[config.mk]
export PLATFORM = ihp-sg13g2
export DESIGN_NAME = branch_sequencer
export DESIGN_NICKNAME = d
export VERILOG_FILES = /design/src/rtl/branch_sequencer.sv
export SDC_FILE = /design/constraint.sdc
export NUM_CORES = 1
export LEC_CHECK = 0
export BUFFER_PORTS_ARGS = -buffer_cell sg13g2_buf_2
export CAP_MARGIN = 10
export CELL_PAD_IN_SITES_DETAIL_PLACEMENT = 0
export CELL_PAD_IN_SITES_GLOBAL_PLACEMENT = 1
export CORE_MARGIN = 20
export CORE_UTILIZATION = 45
export DETAILED_ROUTE_END_ITERATION = 8
export HOLD_SLACK_MARGIN = 0.08
export PLACE_DENSITY = 0.82
export SLEW_MARGIN = 20
export SYNTH_ARGS = -nofsm -noshare
export SYNTH_HDL_FRONTEND = slang
export SYNTH_SLANG_ARGS = --single-unit
[constraint.sdc]
create_clock -name clk -period 1.9 [get_ports clk]
set_input_delay 0.19 -clock clk [delete_from_list [all_inputs] [get_ports clk]]
set_output_delay 0.19 -clock clk [all_outputs]
set_load 0.03 [all_outputs]
[src/rtl/branch_sequencer.sv]
// Fetch/decode/execute controller for a small program counter: decodes one
// instruction per three cycles and tells the pc when and where to step.
module branch_sequencer #(
  parameter int PC_W    = 5,
  parameter int INSTR_W = 8,
  parameter int LC_W    = 5
) (
  input  logic               clk,
  input  logic               reset,
  input  logic               start,
  input  logic [PC_W-1:0]    pc,
  output logic [PC_W-1:0]    imem_addr,
  input  logic [INSTR_W-1:0] imem_data,
  input  logic               zero_flag,
  output logic               control,
  output logic               do_branch,
  output logic [PC_W-1:0]    branch_target,
  output logic               busy,
  output logic               halted,
  output logic               err
);

  typedef enum logic [2:0] {
    S_IDLE   = 3'd0,
    S_FETCH  = 3'd1,
    S_DECODE = 3'd2,
    S_EXEC   = 3'd3,
    S_HALT   = 3'd4
  } state_t;

  localparam logic [2:0] OP_NOP  = 3'b000;
  localparam logic [2:0] OP_LDLC = 3'b001;
  localparam logic [2:0] OP_JMP  = 3'b010;
  localparam logic [2:0] OP_BZ   = 3'b011;
  localparam logic [2:0] OP_CALL = 3'b100;
  localparam logic [2:0] OP_RET  = 3'b101;
  localparam logic [2:0] OP_DJNZ = 3'b110;
  localparam logic [2:0] OP_HALT = 3'b111;

  state_t            state;
  state_t            state_next;
  logic [2:0]        opcode;
  logic [PC_W-1:0]   operand;
  logic [LC_W-1:0]   operand_lc;
  logic [LC_W-1:0]   lc;
  logic [LC_W-1:0]   lc_dec;
  logic [PC_W-1:0]   ret_addr;
  logic              ret_valid;

  assign imem_addr  = pc;
  assign opcode     = imem_data[INSTR_W-1:PC_W];
  assign operand    = imem_data[PC_W-1:0];
  assign operand_lc = LC_W'(operand);
  assign lc_dec     = lc - 1'b1;

  assign control = (state == S_EXEC);
  assign busy    = (state == S_FETCH) || (state == S_DECODE) || (state == S_EXEC);
  assign halted  = (state == S_HALT);

  always_ff @(posedge clk or posedge reset) begin
    if (reset) state <= S_IDLE;
    else       state <= state_next;
  end

  always_comb begin
    state_next = state;
    case (state)
      S_IDLE:   if (start) state_next = S_FETCH;
      S_FETCH:  state_next = S_DECODE;
      S_DECODE: state_next = (opcode == OP_HALT) ? S_HALT : S_EXEC;
      S_EXEC:   state_next = S_FETCH;
      S_HALT:   state_next = S_HALT;
      default:  state_next = S_IDLE;
    endcase
  end

  // All instruction side effects land on the edge that ends DECODE, so the
  // branch decision is frozen for the whole EXEC cycle.
  always_ff @(posedge clk or posedge reset) begin
    if (reset) begin
      do_branch     <= 1'b0;
      branch_target <= '0;
      lc            <= '0;
      ret_addr      <= '0;
      ret_valid     <= 1'b0;
      err           <= 1'b0;
    end else if (state == S_DECODE) begin
      case (opcode)
        OP_NOP: do_branch <= 1'b0;
        OP_LDLC: begin
          lc        <= operand_lc;
          do_branch <= 1'b0;
        end
        OP_JMP: begin
          do_branch     <= 1'b1;
          branch_target <= operand;
        end
        OP_BZ: begin
          do_branch     <= zero_flag;
          branch_target <= operand;
        end
        OP_CALL: begin
          ret_addr      <= pc + 1'b1;
          ret_valid     <= 1'b1;
          do_branch     <= 1'b1;
          branch_target <= operand;
        end
        OP_RET: begin
          if (ret_valid) begin
            do_branch     <= 1'b1;
            branch_target <= ret_addr;
            ret_valid     <= 1'b0;
          end else begin
            do_branch <= 1'b0;
            err       <= 1'b1;
          end
        end
        OP_DJNZ: begin
          if (lc != '0) begin
            lc            <= lc_dec;
            do_branch     <= (lc_dec != '0);
            branch_target <= operand;
          end else begin
            do_branch <= 1'b0;
          end
        end
        default: ;
      endcase
    end
  end

endmodule

==> results of run 1 <==
worst min path at each step:
stage | cells past startpoint | slack [ns] | end | from
after floorplan | 1 | 0.26 | ret_addr[0]$_DFFE_PP0P_ | pc[0]
after global placement | 1 | 0.28 | err$_DFFE_PP0P_ | err$_DFFE_PP0P_
after detailed placement | 1 | 0.29 | err$_DFFE_PP0P_ | err$_DFFE_PP0P_
after CTS | 3 | 0.17 | state[0]$_DFFE_PP0P_ | start
after global routing | 3 | 0.18 | state[0]$_DFFE_PP0P_ | start
final | 3 | 0.18 | state[0]$_DFFE_PP0P_ | start
area by class of cell:
type                       count  share of cell area
clock buffer                   5             0.02896
clock inverter                 3            0.006517
inverter                       9             0.01955
multi-input combinational     93              0.4077
sequential                    21              0.4106
timing repair buffer          36              0.1267
per-stage QoR:
stage / area [sq um] / hold slack, ns
floorplan: 2190 / 0.2621
global placement: 2417 / 0.2754
detailed placement: 2417 / 0.2861
CTS: 2506 / 0.1732
global route: 2506 / 0.1781
finish: 2506 / 0.1790
metal layers:
metal	routed length, um	up-vias	share of wire	track usage
Metal4	15	0	0.0038	0
Metal3	1662	2	0.42	0.07267
Metal5	0	-	0	0
Metal2	2235	407	0.57	0.1165
Metal1	-	538	-	-
Yosys cell counts (all sizes together) (2+ instances only):
master | instances | area share
nand2b | 6 | 0.027
buf | 7 | 0.041
a22oi | 3 | 0.015
nand3 | 5 | 0.021
nand3b | 2 | 0.012
a221oi | 2 | 0.013
xor2 | 3 | 0.020
nor2 | 16 | 0.055
nor4 | 2 | 0.020
o21ai | 11 | 0.046
a21oi | 12 | 0.052
dfrbpq | 21 | 0.47
inv | 9 | 0.022
and2 | 2 | 0.0083
mux2 | 11 | 0.091
nand2 | 4 | 0.013
a21o | 3 | 0.017
nor3 | 3 | 0.016
or2 | 2 | 0.0083
nor2b | 3 | 0.014
critical path: stages (launching register included):
cell and delay, ns:
dfrbpq_1 0.20, nor2b_2 0.14, nand2b_2 0.13, nor4_2 0.19, buf_1 0.20, nor2_1 0.06
a21oi_1 0.06
sequential cells by signal (all words and copies together), names as in the netlist:
register       count
branch_target      5
do_branch          1
err                1
lc                 5
ret_addr           5
ret_valid          1
state              3
power groups by stage:
| stage | registers, mW | clock network, mW | logic (mW) |
|---|---|---|---|
| final | 0.983 | 0.200 | 0.486 |
| after global routing | 1.00 | 0.223 | 0.534 |
| after CTS | 0.986 | 0.208 | 0.495 |
| after detailed placement | 0.993 | 0 | 0.491 |
| after global placement | 0.989 | 0 | 0.482 |
| after floorplan | 1.03 | 0 | 0.284 |
logic make-up (layout without fill, tap and decap cells):
family	Yosys count	count (layout)	synth area share
and+or+nand+nor	47	47	0.2055
AOI/OAI and AO/OA	31	31	0.1433
DFF	21	21	0.4698
buffers and inverters	16	53	0.06380
muxes	11	11	0.09114
xor gates and xnor gates	4	4	0.02651
==> flow_summary.yaml, run 1 <==
finish:
  final_nets: 183
  multi_input_area_sq_um: 1022
  final_common_cell: "buf_2"
  ff_latch_area_sq_um: 1029
  areaGrowthSynthToFinish_pct: 14.42
  fillers: 255
  final_cell_count_no_fill: 167
  diodes: 0
  final_core_util: 0.5602
  drive_above_1_share: 0.2575
  final_cell_mix: "buf_2 (31), dfrbpq_1 (21), nor2_1 (15)"
sta:
  tns_ns: 0
  rsz0062_at_grt: "false"
  setup_ws_ns: 0.7947
  drv_fanout: 0
  setup_viol: 0
  layout_min_cycle_time_ns: 1.105
  skew_ns: 0.004652
  worstMarginPinSlew_ns: 0.2669
  fmax_mhz: 904.7
  final-hold-violation-count: 0
  fin_crit_sh: 0.5817
  maxSlewViolCount: 0
  maxSlewHeadroom: 0.8936
power_and_ir_drop:
  seq_power_share: 0.589
  ir_drop_v: 0.003438
  clock_power_share: 0.120
  intPower_mw: 1.203
  p_leak_nw: 134.7
  switching_share: 0.2792
  power.density_nw_per_um2: 666.2
  power_switching_mw: 0.4660
  totalPowerFinal_mw: 1.669
  comb_power_share: 0.291
setup_path:
  startpoint: "state[1]$_DFFE_PP0P_"
  reg2reg_slack_ns: 0.79
  endpoint: "ret_addr[0]$_DFFE_PP0P_"
  crit_path_start_kind: "flip-flop"
  arrival_ns: 1.17
  crit_required_ns: 1.96
  cp-end-kind: "flip-flop"
  r2r-start: "state[1]$_DFFE_PP0P_"
  r2r_cells: 6
  reg2reg_to: "ret_addr[0]$_DFFE_PP0P_"
  cp_max_fo: 8
  crit_type: "reg -> reg"
clock_tree:
  clock-sinks: 21
  clock_tree.root_cell: "buf_4"
  path_clk_slew_ns: 0.04
  cts_resized: 0
  cts_made_buffers: 5
  clock_latency_ns: 0.19
  cts_setup_buffers: 0
  cts_hold_buf: 0
  clockBufferDepth: 2
  htree_num_levels: 2
  cts_tree: "built"
place:
  place.gp.congestion: 0.5346
  io_buffers: 31
  placed_cells: 159
  dp_slack_ns: 0.6901
  dp_hpwl_um: 3151
global_route:
  grt_pass1_vias: 999
  grt_use_total: 0.04590
  grt_remaining_overflow: 0
  grt_max_degree: 9
  grt_pass1_wl_um: 6076
  grt_antenna_before_repair: 0
floorplan:
  core_area_sq_um: 4473
  n_tap_cell: 0
  fp-row-count: 17
  die-width_um: 109.8
  die_area_sq_um: 12050
  die_y_um: 109.8
  io_pins: 32
  start_util: 0.4897
yosys:
  ys_ff_latch: 21
  syn_inst: 130
  syn_avg_cell_area_sq_um: 16.85
  yosysSeqAreaShare: 0.4698
  syn_area_sq_um: 2190
  ys_types: 30
  synth_nets: 147
  yosysWarnings: 1
  ys.flop_type: "dfrbpq_1"
route:
  wl_per_cell_um: 23.43
  dr.pass1.iters: 4
  via_count: 947
  viasPerCell: 5.671
  drcViolationCount: 0
  drtIter0Drc: 49
  drt-total-wl_um: 3912
  ant_nets: 0
run:
  maxCapViolCount: 0
status:
  status: "complete, no violations"
min_path:
  hold_path_class: "in -> reg"
No activity file was read; power rests on OpenSTA's default activity.
==> run 2: changes to the inputs <==
--- a/config.mk
+++ b/config.mk
@@ -10,10 +10,10 @@
 export CELL_PAD_IN_SITES_DETAIL_PLACEMENT = 0
 export CELL_PAD_IN_SITES_GLOBAL_PLACEMENT = 1
 export CORE_MARGIN = 20
-export CORE_UTILIZATION = 45
+export CORE_UTILIZATION = 42
 export DETAILED_ROUTE_END_ITERATION = 8
 export HOLD_SLACK_MARGIN = 0.08
-export PLACE_DENSITY = 0.82
+export PLACE_DENSITY = 0.77
 export SLEW_MARGIN = 20
 export SYNTH_ARGS = -nofsm -noshare
 export SYNTH_HDL_FRONTEND = slang
==> constraint.sdc (replaced) <==
create_clock -name clk -period 1.1 [get_ports clk]
set_input_delay 0.11 -clock clk [delete_from_list [all_inputs] [get_ports clk]]
set_output_delay 0.11 -clock clk [all_outputs]
set_load 0.03 [all_outputs]
==> run 2 against run 1 <==
Register-to-register slack worse by 0.72 ns; critical path type unchanged; clock skew barely moved; die area rose by 4.5%; highest routed layer unchanged.
==> flow_summary.yaml, run 2 (same netlist as run 1, synthesis figures left out) <==
clock_tree:
  clock-sinks: 21
  clock_tree.root_cell: "buf_4"
  htree_num_levels: 2
  cts_tree: "built"
  path_clk_slew_ns: 0.04
  cts_made_buffers: 5
  clockBufferDepth: 2
  clock_latency_ns: 0.19
sta:
  drv_fanout: 0
  setup_ws_ns: 0.07808
  fmax_mhz: 978.5
  maxSlewHeadroom: 0.9100
  maxSlewViolCount: 0
  tns_ns: 0
  skew_ns: 0.005094
  rsz0062_at_grt: "false"
  setup_viol: 0
  fin_crit_sh: 0.9290
  layout_min_cycle_time_ns: 1.022
  worstMarginPinSlew_ns: 0.2257
  final-hold-violation-count: 0
setup_path:
  cp_max_fo: 6
  critPathSlowestCell: "nor3_2"
  cp_num_buf_inv: 0
  crit_type: "reg -> reg"
  reg2reg_to: "branch_target[2]$_DFFE_PP0P_"
  cp_cell_sequence: "nor2b_2, nand2b_2, nor3_2, mux2_1"
  r2r_cells: 4
  reg2reg_slack_ns: 0.08
  cp-end-kind: "flip-flop"
  crit_path_start_kind: "flip-flop"
  critical-path-max-stage-delay_ns: 0.24
  arrival_ns: 1.10
  startpoint: "state[1]$_DFFE_PP0P_"
  r2r-start: "state[1]$_DFFE_PP0P_"
  cpLargestDelayFamily: "simple AND/OR/NAND/NOR gates"
  crit_required_ns: 1.17
route:
  wl_per_cell_um: 24.24
  ant_nets: 0
  dr.pass1.iters: 4
  drtIter0Drc: 28
  via_count: 1025
  drcViolationCount: 0
  drt-total-wl_um: 4194
  viasPerCell: 5.925
finish:
  drive_above_1_share: 0.2601
  diodes: 0
  final_nets: 189
  final_cell_mix: "buf_2 (33), dfrbpq_1 (21), nor2_1 (15)"
  fillers: 281
  areaGrowthSynthToFinish_pct: 16.57
  reg_top3: "branch_target x5, lc x5, ret_addr x5"
  final_common_cell: "buf_2"
min_path:
  hold_path_class: "in -> reg"
  holdPathStages: 2
  min_to: "ret_addr[0]$_DFFE_PP0P_"
  min_from: "pc[0]"
power_and_ir_drop:
  switching_share: 0.2825
  ir_drop_v: 0.005856
  intPower_mw: 2.092
  seq_power_share: 0.578
  comb_power_share: 0.300
  clock_power_share: 0.122
  power.density_nw_per_um2: 1142
  p_leak_nw: 159.7
  power_switching_mw: 0.8237
floorplan:
  fp-row-count: 18
  start_util: 0.4470
  io_pins: 32
  n_tap_cell: 0
  die_area_sq_um: 12590
  die-width_um: 112.2
  die_y_um: 112.2
  core_area_sq_um: 4899
run:
  maxCapViolCount: 0
place:
  place.gp.congestion: 0.5017
  dp_hpwl_um: 3324
  dp_slack_ns: 0.09320
  io_buffers: 31
global_route:
  grt_antenna_before_repair: 0
  grt_pass1_wl_um: 6652
  grt_use_total: 0.04902
  grt_max_degree: 9
  grt_pass1_vias: 1102
  grt_remaining_overflow: 0
status:
  status: "complete, no violations"
-- run 2: cell count changes in the layout (fill, tap and decap cells not counted) --
cell,change
buf_1,+4
buf_2,+2
-- run 2: through the flow --
step	power [mW]	hold WS [ns]	util	area, sq um	cells
after global placement	2.555	0.2739	0.4996	2448	163
final	2.915	0.1029	0.5211	2553	173
after global routing	3.078	0.1058	0.5211	2553	173
after CTS	2.939	0.09717	0.5178	2537	171
after floorplan	2.276	0.1821	-	2190	130
after detailed placement	2.581	0.2979	0.4996	2448	163
-- run 2: metal layers --
metal | track usage | vias to the layer above | wire, um
Metal4 | 0 | 0 | 101
Metal5 | 0 | - | 0
Metal1 | - | 550 | -
Metal2 | 0.1186 | 461 | 2224
Metal3 | 0.08198 | 14 | 1869
-- run 2: layout make-up --
class                   instances  area, sq um  area share
inverters                       9        48.99     0.01919
flip-flops and latches         21         1029      0.4030
multi-input cells              93         1022      0.4001
repair buffers                 42        364.7      0.1429
clock buffers                   5        72.58     0.02843
clock inverters                 3        16.33    0.006397
-- run 2: power by group through the flow --
stage / clock, mW / sequential (mW) / combinational, mW
final: 0.356 / 1.69 / 0.873
after global routing: 0.400 / 1.72 / 0.959
after CTS: 0.367 / 1.69 / 0.880
after detailed placement: 0 / 1.70 / 0.880
after global placement: 0 / 1.69 / 0.864
after floorplan: 0 / 1.79 / 0.491
-- run 2: worst max-delay path by stage --
stage | end | slack (ns) | depth (start not counted)
after floorplan | branch_target[0]$_DFFE_PP0P_ | 0.18 | 4
final | branch_target[2]$_DFFE_PP0P_ | 0.08 | 4
after global placement | branch_target[1]$_DFFE_PP0P_ | 0.12 | 4
after CTS | lc[3]$_DFFE_PP0P_ | 0.06 | 5
after global routing | branch_target[2]$_DFFE_PP0P_ | 0.001 | 5
after detailed placement | lc[0]$_DFFE_PP0P_ | 0.09 | 5
-- run 2: worst register-to-register path: stages (launching register included) --
cell	delay (ns)
dfrbpq_1	0.20
nor2b_2	0.13
nand2b_2	0.13
nor3_2	0.24
mux2_1	0.21
-- run 2: what timing repair did --
item,CTS,global route
hold endpoints to repair,0,0
setup buffers,0,2
endpoints found under the setup margin,0,6
resized for setup,0,1
hold buffers,0,0
